## src/rtl/nonrestoring_divider_seq.sv

```systemverilog
// Sequential signed radix-2 non-restoring divider: serial operands in, quotient then remainder out.
// Fixed latency for every operand pair, including divide-by-zero and overflow.
module nonrestoring_divider_seq #(
  parameter int unsigned WIDTH = 8,
  parameter int unsigned CNT_W = $clog2(WIDTH)
) (
  input  logic             clk,
  input  logic             rst_b,
  input  logic             begin_op,
  input  logic [WIDTH-1:0] inbus,
  output logic [WIDTH-1:0] outbus,
  output logic             out_valid,
  output logic             end_op,
  output logic             busy,
  output logic             div_by_zero,
  output logic             overflow
);

  // Partial remainder carries two extra bits so that 2*P +/- D never wraps, even for D = 2^(WIDTH-1).
  localparam int unsigned PW = WIDTH + 2;

  localparam logic [WIDTH-1:0] One     = {{(WIDTH-1){1'b0}}, 1'b1};
  localparam logic [WIDTH-1:0] MinNeg  = {1'b1, {(WIDTH-1){1'b0}}};
  localparam logic [WIDTH-1:0] AllOnes = {WIDTH{1'b1}};
  localparam logic [CNT_W-1:0] CntLast = CNT_W'(WIDTH - 1);

  typedef enum logic [2:0] {
    StIdle,
    StLoadDiv,
    StDivide,
    StCorrect,
    StSignFix,
    StOutQ,
    StOutR
  } state_e;

  state_e           state_q, state_d;
  logic [CNT_W-1:0] cnt_q, cnt_d;
  logic [WIDTH-1:0] dvd_q, dvd_d;
  logic [WIDTH-1:0] dvs_q, dvs_d;
  logic             quot_neg_q, quot_neg_d;
  logic             rem_neg_q, rem_neg_d;
  logic [PW-1:0]    p_q, p_d;
  logic [WIDTH-1:0] q_q, q_d;
  logic [WIDTH-1:0] d_q, d_d;
  logic [WIDTH-1:0] outbus_q, outbus_d;
  logic             out_valid_q, out_valid_d;
  logic             end_op_q, end_op_d;
  logic             busy_q, busy_d;
  logic             dbz_q, dbz_d;
  logic             ovf_q, ovf_d;

  logic [PW-1:0]    d_ext;
  logic [PW-1:0]    p_shift;
  logic [PW-1:0]    p_step;
  logic [WIDTH-1:0] quot_fix;
  logic [WIDTH-1:0] rem_fix;

  function automatic logic [WIDTH-1:0] abs_val(input logic [WIDTH-1:0] v);
    // Magnitude as unsigned: the most negative value maps onto itself, which reads as 2^(WIDTH-1).
    return v[WIDTH-1] ? (~v + One) : v;
  endfunction

  function automatic logic [WIDTH-1:0] neg_if(input logic [WIDTH-1:0] v, input logic neg);
    return neg ? (~v + One) : v;
  endfunction

  assign d_ext   = {2'b00, d_q};
  assign p_shift = {p_q[PW-2:0], q_q[WIDTH-1]};
  assign p_step  = p_q[PW-1] ? (p_shift + d_ext) : (p_shift - d_ext);

  // Signed result, with the two exceptional operand pairs overriding the datapath.
  always_comb begin
    quot_fix = neg_if(q_q, quot_neg_q);
    rem_fix  = neg_if(p_q[WIDTH-1:0], rem_neg_q);
    if (dvs_q == '0) begin
      quot_fix = AllOnes;
      rem_fix  = dvd_q;
    end else if ((dvd_q == MinNeg) && (dvs_q == AllOnes)) begin
      quot_fix = MinNeg;
      rem_fix  = '0;
    end
  end

  always_comb begin
    state_d     = state_q;
    cnt_d       = cnt_q;
    dvd_d       = dvd_q;
    dvs_d       = dvs_q;
    quot_neg_d  = quot_neg_q;
    rem_neg_d   = rem_neg_q;
    p_d         = p_q;
    q_d         = q_q;
    d_d         = d_q;
    dbz_d       = dbz_q;
    ovf_d       = ovf_q;
    outbus_d    = '0;
    out_valid_d = 1'b0;
    end_op_d    = 1'b0;

    unique case (state_q)
      StIdle: begin
        if (begin_op) begin
          dvd_d   = inbus;
          dbz_d   = 1'b0;
          ovf_d   = 1'b0;
          cnt_d   = '0;
          state_d = StLoadDiv;
        end
      end
      StLoadDiv: begin
        dvs_d      = inbus;
        quot_neg_d = dvd_q[WIDTH-1] ^ inbus[WIDTH-1];
        rem_neg_d  = dvd_q[WIDTH-1];
        q_d        = abs_val(dvd_q);
        d_d        = abs_val(inbus);
        p_d        = '0;
        state_d    = StDivide;
      end
      StDivide: begin
        p_d   = p_step;
        q_d   = {q_q[WIDTH-2:0], ~p_step[PW-1]};
        cnt_d = cnt_q + 1'b1;
        if (cnt_q == CntLast) begin
          state_d = StCorrect;
        end
      end
      StCorrect: begin
        if (p_q[PW-1]) begin
          p_d = p_q + d_ext;
        end
        state_d = StSignFix;
      end
      StSignFix: begin
        // Park the final remainder in P so the remainder beat is a plain register read.
        q_d         = quot_fix;
        p_d         = {2'b00, rem_fix};
        dbz_d       = (dvs_q == '0);
        ovf_d       = (dvs_q != '0) && (dvd_q == MinNeg) && (dvs_q == AllOnes);
        outbus_d    = quot_fix;
        out_valid_d = 1'b1;
        state_d     = StOutQ;
      end
      StOutQ: begin
        outbus_d    = p_q[WIDTH-1:0];
        out_valid_d = 1'b1;
        end_op_d    = 1'b1;
        state_d     = StOutR;
      end
      StOutR: begin
        state_d = StIdle;
      end
      default: begin
        state_d = StIdle;
      end
    endcase

    busy_d = (state_d != StIdle);
  end

  always_ff @(posedge clk) begin
    if (rst_b) begin
      state_q     <= StIdle;
      cnt_q       <= '0;
      dvd_q       <= '0;
      dvs_q       <= '0;
      quot_neg_q  <= 1'b0;
      rem_neg_q   <= 1'b0;
      p_q         <= '0;
      q_q         <= '0;
      d_q         <= '0;
      outbus_q    <= '0;
      out_valid_q <= 1'b0;
      end_op_q    <= 1'b0;
      busy_q      <= 1'b0;
      dbz_q       <= 1'b0;
      ovf_q       <= 1'b0;
    end else begin
      state_q     <= state_d;
      cnt_q       <= cnt_d;
      dvd_q       <= dvd_d;
      dvs_q       <= dvs_d;
      quot_neg_q  <= quot_neg_d;
      rem_neg_q   <= rem_neg_d;
      p_q         <= p_d;
      q_q         <= q_d;
      d_q         <= d_d;
      outbus_q    <= outbus_d;
      out_valid_q <= out_valid_d;
      end_op_q    <= end_op_d;
      busy_q      <= busy_d;
      dbz_q       <= dbz_d;
      ovf_q       <= ovf_d;
    end
  end

  assign outbus      = outbus_q;
  assign out_valid   = out_valid_q;
  assign end_op      = end_op_q;
  assign busy        = busy_q;
  assign div_by_zero = dbz_q;
  assign overflow    = ovf_q;

endmodule

```

## config.mk

```make
export PLATFORM = ihp-sg13g2
export DESIGN_NAME = nonrestoring_divider_seq
export DESIGN_NICKNAME = d
export VERILOG_FILES = /design/src/rtl/nonrestoring_divider_seq.sv
export SDC_FILE = /design/constraint.sdc
export NUM_CORES = 1
export LEC_CHECK = 0
export BUFFER_PORTS_ARGS = -buffer_cell sg13g2_buf_2
export CAP_MARGIN = 10
export CELL_PAD_IN_SITES_DETAIL_PLACEMENT = 2
export CELL_PAD_IN_SITES_GLOBAL_PLACEMENT = 2
export CORE_MARGIN = 17
export CORE_UTILIZATION = 40
export DETAILED_ROUTE_END_ITERATION = 16
export GPL_TIMING_DRIVEN = 1
export HOLD_SLACK_MARGIN = 0.05
export PLACE_DENSITY_LB_ADDON = 0.1
export SYNTH_ARGS = -nofsm -noshare
export SYNTH_HDL_FRONTEND = slang
export SYNTH_SLANG_ARGS = --single-unit
```

## constraint.sdc

```tcl
create_clock -name clk -period 2.4 [get_ports clk]
set_clock_uncertainty 0.15 [all_clocks]
set_input_delay 0.12 -clock clk [delete_from_list [all_inputs] [get_ports clk]]
set_output_delay 0.12 -clock clk [all_outputs]
set_load 0.02 [all_outputs]
```

==> metrics, run 1 <==
outcome finished, violations left; violated checks max-fanout violations; # resized after CTS 0; Final Non-Filler Cells 695; predominant post-synthesis flop cell dfrbpq_1; critical path data arrival time 2.23 ns; Least-Margin Pin Slew 0.397 ns; row cnt 37; Syn Area/Cell approximately 14 um2; DRT iter0 DRCs 225; router iterations before antenna repair 4; Metal4 WL 492 um; Fillers between 1000 and 1500; reg2reg setup slack 0.21 ns; Syn Inst Count 584; die width about 180 um; Yosys cell types 37; main area contributors after synthesis dfrbpq_1 (38%), xnor2_1 (9.0%), nand2_1 (8.0%), a21oi_1 (7.3%), nor2_1 (4.9%); combinational share of power 14.5%; CTS tree done; Max IR drop VDD 5710 uV; via/cell ratio ~6.1; Die ar. 31000 um2; Crit. End Element register; type of origin of the critical path register; Tot Pwr 3430 uW; share of layout cells above drive strength 1 7.05%; Post-CTS Setup Bufs 0; fmax approximately 460 MHz; Synth area leader dfrbpq_1; Reg2Reg Launch Point dvs_q[0]$_SDFFE_PP0P_; share of the synthesized area in the top cell type a little under two fifths; Worst Hold Class register to register; Core Region 19800 um2; RSZ-0062 raised after global routing no; hold endpoint div_by_zero$_SDFFE_PP0P_; Antenna Cells 0; R2R Path End p_q[8]$_SDFFE_PP0P_; placer's final routability congestion estimate 0.477; Register-to-Register Path Depth 11; pins over their fanout limit 1; I/O pins 24; clock power share about 40%; Routed Antenna Nets 0; WL Metal2 11.0 mm; worst skew pair latency 0.30 ns; #FFs+latches synth 62; Flop pwr share 44.9%; P_leak between 0.6 and 0.7 uW; hold depth 2; largest net degree at the start of global routing 17; Final Max Tran Viols 0; vias between 4000 and 5000; first-pass GRT wire length approximately 32 mm; vias in the first global route 4657; Ys Warns 1; Critical Path RT 2.44 ns; TAP cells 0; # clock sinks 62; Residual DRC 0; CTS Buf Count 17; dpl cells 666; max-cap viol count 0; register area share after synthesis 37.6%; Nets 706; final hold violation count 0; gr ovfl total 0; maximum clock insertion buffer count 2; Area growth syn-to-layout 17.6%; final worst-path cycle share 91.2%; Power Density ~360 nW/um2; most numerous cell in the Yosys netlist nand2_1; Slew headroom between 80% and 90%; Int Power 2680 uW; all-layer global routing usage a little under a tenth; antenna violations before repair 0; Detailed Place HPWL 15.5 mm; crit path time final 2.19 ns; Die H 176 um; Final setup viols 0; average wire per standard cell 28.5 um; WS Path Type register to register; hold path startpoint div_by_zero$_SDFFE_PP0P_; most frequent cells after synthesis nand2_1 (89), a21oi_1 (65), dfrbpq_1 (62), nor2_1 (55), xnor2_1 (50); Worst-path clk slew 0.03 ns; final wirelength 19.8 mm; Sw Share 21.9%; Setup TNS Final 0 ns; H-tree levels 4; hold-fix buffers at CTS 10; routed wl Metal3 roughly 8.4 mm; CP Max Fanout 8; mapped cell area 8070 um2; Psw 752 uW; CTS root buf buf_8; I/O Buffers 23; Starting Density 40.8%
metal layers:
layer	vias to the layer above	track usage [%]	part of all wire (%)
Metal1	2192	-	-
Metal3	67	13.6	42
Metal2	1990	23.7	55
Metal5	-	0	0
Metal4	0	0.204	2.5
power by group through the flow:
stage / registers [uW] / clock network, uW / logic [uW]
5_1_grt: 1550 / 1470 / 562
4_1_cts: 1540 / 1420 / 495
6_report: 1540 / 1390 / 497
2_1_floorplan: 1520 / 0 / 396
3_5_place_dp: 1560 / 0 / 481
3_3_place_gp: 1550 / 0 / 463
placed cells by master (no fill, tap or decap), types with 2 or more instances in the layout:
master / count
a21o_1: 7
a21oi_1: 65
a21oi_2: 2
a221oi_1: 20
a22oi_1: 10
and2_1: 11
and3_1: 2
buf_1: 44
buf_16: 16
buf_2: 23
dfrbpq_1: 62
dlygate4sd3_1: 10
inv_1: 27
nand2_1: 89
nand2b_1: 11
nand3_1: 14
nand3b_1: 3
nand4_1: 9
nor2_1: 55
nor2b_1: 11
nor3_1: 13
nor4_1: 5
nor4_2: 2
o21ai_1: 44
or2_1: 7
or3_1: 2
or4_1: 3
tiehi: 62
xnor2_1: 50
xor2_1: 9
cell families after synthesis:
kind of cell / Yosys count / share of synthesized area (%)
other: 1 / 0.0899
and+or+nand+nor: 242 / 25.3
buffers and inverters: 71 / 7.57
AOI/OAI and AO/OA: 149 / 18.8
DFF: 62 / 37.6
xor gates and xnor gates: 59 / 10.6
flip-flops by register name, summed over array words and instances (netlist names), 3 cells and up:
register and count:
state_q 3, outbus 8, dvs_q 8, q_q 8
dvd_q 8, p_q 10, d_q 7, cnt_q 3
critical path, cell delays in order, from the launching register on:
cell	delay, ns
dfrbpq_1	0.26
buf_1	0.17
nand2_1	0.15
o21ai_1	0.20
nand3_1	0.16
a221oi_1	0.32
o21ai_1	0.15
nand3_1	0.09
nand3_1	0.11
xor2_1	0.12
nor4_1	0.12
a21o_1	0.10
area by class of cell:
| class | instances | area [um2] | area share [%] |
|---|---|---|---|
| repair buffers | 77 | 691 | 7.28 |
| flip-flops and latches | 62 | 3040 | 32.0 |
| multi-input cells | 450 | 4420 | 46.5 |
| inverters | 25 | 136 | 1.43 |
| clock buffers | 17 | 749 | 7.89 |
| clock inverters | 2 | 10.9 | 0.115 |
| tie cells | 62 | 450 | 4.74 |
worst max-delay path by stage:
stage / start / to
6_report: dvs_q[0]$_SDFFE_PP0P_ / p_q[8]$_SDFFE_PP0P_
4_1_cts: dvs_q[0]$_SDFFE_PP0P_ / p_q[8]$_SDFFE_PP0P_
3_3_place_gp: dvs_q[0]$_SDFFE_PP0P_ / p_q[8]$_SDFFE_PP0P_
3_5_place_dp: dvs_q[0]$_SDFFE_PP0P_ / p_q[8]$_SDFFE_PP0P_
2_1_floorplan: d_q[2]$_SDFFE_PP0P_ / p_q[7]$_SDFFE_PP0P_
5_1_grt: d_q[1]$_SDFFE_PP0P_ / p_q[9]$_SDFFE_PP0P_
per-stage QoR:
stage | hold WS, ns | cell area [um2] | utilization [%] | setup WS [ns]
2_1_floorplan | 0.0758 | 8520 | - | 0.641
3_3_place_gp | 0.153 | 8570 | 43.3 | 0.365
3_5_place_dp | 0.163 | 8570 | 43.3 | 0.230
4_1_cts | 0.168 | 9490 | 47.9 | 0.231
5_1_grt | 0.188 | 9490 | 47.9 | 0.0304
6_report | 0.166 | 9490 | 47.9 | 0.210
Power figures use the tool's default switching activity.
==> run 2, diff against run 1 <==
CORE_UTILIZATION = 38   (was 40)
RECOVER_POWER = 100   (was default)
SKIP_LAST_GASP = 1   (was default)
==> run 2 against run 1 <==
Against the previous run: the run still ends with max-fanout violations unresolved; clock power about the same; worst hold slack got worse by 0.0064 ns; via count decreased by 1.8%; wire length about the same; largest cell class unchanged; highest routed layer is now Metal5.
==> metrics, run 2 (same netlist as run 1, synthesis figures left out) <==
TAP cells 0; routed wl Metal3 between 8 and 9 mm; Reg2Reg Launch Point dvs_q[0]$_SDFFE_PP0P_; Flop pwr share 44.8%; P_leak roughly 0.74 uW; Setup TNS Final 0 ns; CTS Buf Count 17; largest net degree at the start of global routing 17; gr ovfl total 0; Crit. End Element register; hold endpoint div_by_zero$_SDFFE_PP0P_; Multi-input gate area 4410 um2; Die ar. 32300 um2; Nets slightly above 700; Metal3 usage 13.4%; Worst path slowest cell dfrbpq_1; share of layout cells above drive strength 1 4.87%; maximum clock insertion buffer count 2; antenna violations before repair 0; combinational share of power between 10% and 20%; critical path cell sequence buf_1 -> nand2_1 -> a21o_1 -> nand4_1 -> nand4_1 -> o21ai_1 -> a22oi_1 -> a21o_2 -> and4_1 -> nor4_2 -> a21oi_2; all-layer global routing usage 8.68%; Worst-path clk slew 0.03 ns; worst skew pair latency approximately 0.29 ns; Detailed Place HPWL around 16 mm; vias 4173; reg2reg setup slack 0.20 ns; hold depth 2; crit path time final roughly 2.2 ns; WS Path Type register to register; most frequent CP cell nand4_1; fmax 455 MHz; Max IR drop VDD 9820 uV; final hold violation count 0; Final Max Tran Viols 0; row cnt 38; R2R Path End p_q[9]$_SDFFE_PP0P_; final wirelength 19.8 mm; Final setup viols 0; most frequent cells in the layout nand2_1 (90), a21oi_1 (66), dfrbpq_1 (62), tiehi (62), buf_1 (60); Psw 753 uW; Least-Margin Pin Slew 0.409 ns; Power Density approximately 360 nW/um2; die width roughly 180 um; pins over their fanout limit 1; placer's final routability congestion estimate 0.472; Top Usage Layer GRT Metal2; Metal2 Use GR 22.3%; most common cell after layout, fill and taps aside nand2_1; GR Util Metal4 0%; Critical Path RT 2.42 ns; Crit path largest cell delay 0.26 ns; Worst Path Buf+Inv 1; max-cap viol count 0; clock power share 40.6%; FF+latch area 3040 um2; Area growth syn-to-layout 17.4%; I/O Buffers 23; I/O pins 24; Slew headroom 83.7%; Int Power roughly 2700 uW; critical path data arrival time around 2.2 ns; Die H 180 um; Register-to-Register Path Depth 11; CTS root buf buf_8; H-tree levels 4; type of origin of the critical path register; first-pass GRT wire length 31.4 mm; WL Metal2 about 11 mm; violated checks max-fanout violations; Antenna Cells 0; Reg with most FFs p_q; Routed Antenna Nets 0; via/cell ratio 5.98; Crit path max-delay family simple AND/OR/NAND/NOR gates; Core Region about 21000 um2; Metal4 WL 378 um; CP Max Fanout 8; Residual DRC 0; hold path startpoint div_by_zero$_SDFFE_PP0P_; router iterations before antenna repair 4; Setup crit start dvs_q[0]$_SDFFE_PP0P_; Fillers 1441; CTS tree done; Tot Pwr 3430 uW; final worst-path cycle share 91.5%; outcome finished, violations left; Sw Share 21.9%; average wire per standard cell 28.4 um; Worst Hold Class register to register; vias in the first global route approximately 4600; # clock sinks 62; max reg flops 10; DRT iter0 DRCs 245; Starting Density 38.6%; RSZ-0062 raised after global routing no; worst hold slack 0.159 ns
run 2: cell types whose count changed in the layout (fill, tap and decap cells not counted):
cell / change
buf_2: -13
nand2_1: +1
a21oi_2: -1
buf_1: +16
nand2_2: -1
a21oi_1: +1
run 2: per-layer routing:
metal,vias up,share of wire [%]
Metal1,2206,-
Metal2,1914,56
Metal3,51,42
Metal4,2,1.9
Metal5,-,0.035
run 2: per-stage QoR:
| stage | util (%) | instance area [um2] | std cells | worst slack, ns |
|---|---|---|---|---|
| 4_1_cts | 45.5 | 9500 | 696 | 0.163 |
| 5_1_grt | 45.4 | 9480 | 698 | 0.0114 |
| 6_report | 45.4 | 9480 | 698 | 0.204 |
| 3_3_place_gp | 41.1 | 8580 | 667 | 0.357 |
| 2_1_floorplan | - | 8520 | 645 | 0.641 |
| 3_5_place_dp | 41.1 | 8580 | 667 | 0.179 |
run 2: what timing repair did:
action / 4_1_cts / 5_1_grt
hold buffers: 10 / 0
setup endpoints to repair: 0 / 1
gates resized for setup: 0 / 0
endpoints found under the hold margin: 40 / 0
setup buffers: 0 / 2
run 2: worst reg2reg max path, delay by kind of cell (launching register included):
kind | cells | stage delay, ns
DFF | 1 | 0.26
buffers and inverters | 1 | 0.17
AOI/OAI and AO/OA | 5 | 0.75
and+or+nand+nor | 5 | 0.76
run 2: power by group through the flow:
| stage | Clock (uW) | Sequential [uW] | Combinational (uW) |
|---|---|---|---|
| 3_5_place_dp | 0 | 1550 | 488 |
| 3_3_place_gp | 0 | 1550 | 470 |
| 6_report | 1390 | 1540 | 499 |
| 5_1_grt | 1460 | 1550 | 560 |
| 2_1_floorplan | 0 | 1520 | 396 |
| 4_1_cts | 1420 | 1540 | 501 |
run 2: how the worst max path moves through the flow:
stage,to,cells after the start
5_1_grt,p_q[7]$_SDFFE_PP0P_,11
3_3_place_gp,p_q[8]$_SDFFE_PP0P_,11
6_report,p_q[9]$_SDFFE_PP0P_,11
3_5_place_dp,p_q[8]$_SDFFE_PP0P_,11
4_1_cts,p_q[8]$_SDFFE_PP0P_,11
2_1_floorplan,p_q[7]$_SDFFE_PP0P_,11
run 2: final cells by class:
type	count	area share (%)
Multi-Input combinational cell	450	46.5
Sequential cell	62	32.0
Clock buffer	17	7.90
Timing Repair Buffer	80	7.27
Tie cell	62	4.75
Inverter	25	1.44
Clock inverter	2	0.115
==> run 3, diff against run 2 <==
ABC_AREA = 1   (was default)
==> run 3 against run 2 <==
Against the previous run: utilization is 1.7 points higher; final area is 5.0% lower; flip-flop and latch count stayed put; the flow still finishes with violations (max-fanout violations); area after synthesis decreased by 6.1%; global-route usage rose by 0.18 points; worst hold slack lost 0.0028 ns; highest routed layer unchanged.
==> metrics, run 3 <==
crit path time final 2.18 ns; maximum clock insertion buffer count 2; Final Max Tran Viols 0; Least-Margin Pin Slew 0.371 ns; antenna violations before repair 0; DRT iter0 DRCs 233; H-tree levels 4; Area growth syn-to-layout 18.8%; CTS root buf buf_8; Compound-Gate Fraction of Synth Area 19.4%; register area share after synthesis 40.0%; final worst-path cycle share approximately nine tenths; hold path startpoint dvs_q[6]$_SDFFE_PP0P_; Nets between 600 and 700; Crit. End Element register; most frequent cells after synthesis nand2_1 (71), inv_1 (67), a21oi_1 (64), dfrbpq_1 (62), nor2_1 (57); I/O pins 24; vias in the first global route 4343; Power Density 386 nW/um2; max-cap viol count 0; placer's final routability congestion estimate 0.460; share of the synthesized area in the top cell type between 40 and 50%; Reg2Reg Launch Point p_q[1]$_SDFFE_PP0P_; hold depth 2; Critical Path RT 2.41 ns; Routed Antenna Nets 0; Worst-path clk slew around 0.03 ns; Final setup viols 0; I/O Buffers 23; final wirelength 19.1 mm; Syn Area/Cell 13.7 um2; CP Capture Point p_q[9]$_SDFFE_PP0P_; Final Non-Filler Cells 672; Post-CTS Setup Bufs 0; Max IR drop VDD 3370 uV; main area contributors after synthesis dfrbpq_1 (40%), a21oi_1 (7.7%), nand2_1 (6.8%), o21ai_1 (5.9%), nor2_1 (5.5%); largest family of logic cells by synthesized area simple AND/OR/NAND/NOR gates; worst skew pair latency 0.29 ns; largest net degree at the start of global routing 17; Detailed Place HPWL between 15 and 20 mm; max reg flops 10; Die ar. between 30000 and 40000 um2; gr ovfl total 0; Setup TNS Final 0 ns; R2R Path End p_q[9]$_SDFFE_PP0P_; reg2reg setup slack 0.22 ns; die width roughly 180 um; CTS Buf Count 17; CP Max Fanout 6; P_leak between 0.6 and 0.7 uW; Residual DRC 0; Core Region 19100 um2; mux share of post-synthesis cell area 0%; most numerous cell in the Yosys netlist nand2_1; most common cell after layout, fill and taps aside nand2_1; most frequent cells in the layout nand2_1 (71), inv_1 (69), a21oi_1 (65), dfrbpq_1 (62), tiehi (62); TAP cells 0; predominant post-synthesis flop cell dfrbpq_1; outcome finished, violations left; Register-to-Register Path Depth 16; violated checks max-fanout violations; #FFs+latches synth 62; vias 4003; dpl cells 641; # clock sinks 62; Worst Hold Class register to register; Slew headroom 85.2%; first-pass GRT wire length 30.7 mm; critical path data arrival time roughly 2.2 ns; Reg with most FFs p_q; fmax 459 MHz; Setup crit start p_q[1]$_SDFFE_PP0P_; CTS tree done; Synth area leader dfrbpq_1; RSZ-0062 raised after global routing no; share of layout cells above drive strength 1 8.48%; mapped cell area roughly 7600 um2; average wire per standard cell approximately 28 um; all-layer global routing usage 8.86%; via/cell ratio 5.96; router iterations before antenna repair 5; row cnt 36; type of origin of the critical path register; WS Path Type register to register; Starting Density between 30 and 40%; Die H 175 um; final hold violation count 0; Ys Warns 1; Syn Inst Count 555; xor and xnor area share after synthesis 6.32%; Simple-Gate Fraction of Synth Area 23.8%; Yosys cell types 34; pins over their fanout limit 1; Antenna Cells 0
==> run 3: cell count changes in the layout (fill, tap and decap cells not counted), sizes merged, moves of 6 or more <==
cell,previous run,this run
and2,11,4
buf,87,64
inv,27,77
nand2,90,83
nand3,14,23
nor2,56,67
nor2b,12,6
or2,8,0
xnor2,50,25
==> run 3: power by group <==
part | total [uW] | switching, uW | internal (uW)
Sequential | 1570 | 70.8 | 1500
Combinational | 530 | 339 | 190
Clock | 1370 | 375 | 997
==> run 3: worst max-delay path, cell delays in order, from the launching register on <==
cell and delay (ns):
dfrbpq_1 0.30, xor2_1 0.24, nand2_2 0.11, o21ai_1 0.10
o21ai_1 0.16, nor2_1 0.12, o21ai_1 0.10, inv_1 0.06
nand2_1 0.07, nand3_1 0.07, nand2_1 0.06, nor2b_1 0.11
a21oi_1 0.09, nor2_1 0.10, nor2_2 0.05, nor2_1 0.07
a21oi_1 0.09
==> run 3: how the worst min path moves through the flow <==
stage / endpoint / slack (ns)
detailed placement: dvs_q[6]$_SDFFE_PP0P_ / 0.15
global route: dvs_q[6]$_SDFFE_PP0P_ / 0.17
CTS: dvs_q[6]$_SDFFE_PP0P_ / 0.15
global placement: dvs_q[6]$_SDFFE_PP0P_ / 0.14
finish: dvs_q[6]$_SDFFE_PP0P_ / 0.16
floorplan: dvs_q[0]$_SDFFE_PP0P_ / 0.07
==> run 3: area by class of cell <==
class | count | area, um2
inverter | 75 | 468
fill | 1292 | 10100
tie | 62 | 450
sequential | 62 | 3040
clock buffer | 17 | 749
clock inverter | 2 | 10.9
timing repair buffer | 59 | 555
multi-input combinational | 395 | 3740
==> run 3: repair_timing <==
item                                   CTS  global route
gates resized for setup                  0             0
endpoints found under the hold margin   31             0
hold buffers                            12             0
==> run 3: metrics by stage <==
step | total power [uW] | hold WS [ns] | cell area (um2) | utilization (%) | setup slack [ns]
6_report | 3480 | 0.156 | 9010 | 47.1 | 0.219
5_1_grt | 3620 | 0.174 | 9010 | 47.1 | 0.0279
4_1_cts | 3500 | 0.155 | 9050 | 47.3 | 0.264
3_5_place_dp | 2100 | 0.146 | 8090 | 42.3 | 0.311
3_3_place_gp | 2070 | 0.139 | 8090 | 42.3 | 0.340
2_1_floorplan | 1970 | 0.0695 | 8030 | - | 0.656
==> run 3: kinds of logic after synthesis <==
kind of cell | Yosys count
simple gates | 216
xor+xnor | 33
compound gates | 146
flops | 62
buf+inv | 97
other cells | 1
==> run 3: routing by layer <==
layer / track usage (%) / part of all wire [%] / up-vias / wire length [um]
Metal5: 0 / 0.31 / - / 59
Metal4: 0 / 2.5 / 4 / 476
Metal3: 13.2 / 41 / 84 / 7840
Metal2: 23.4 / 56 / 1843 / 10700
Metal1: - / - / 2072 / -
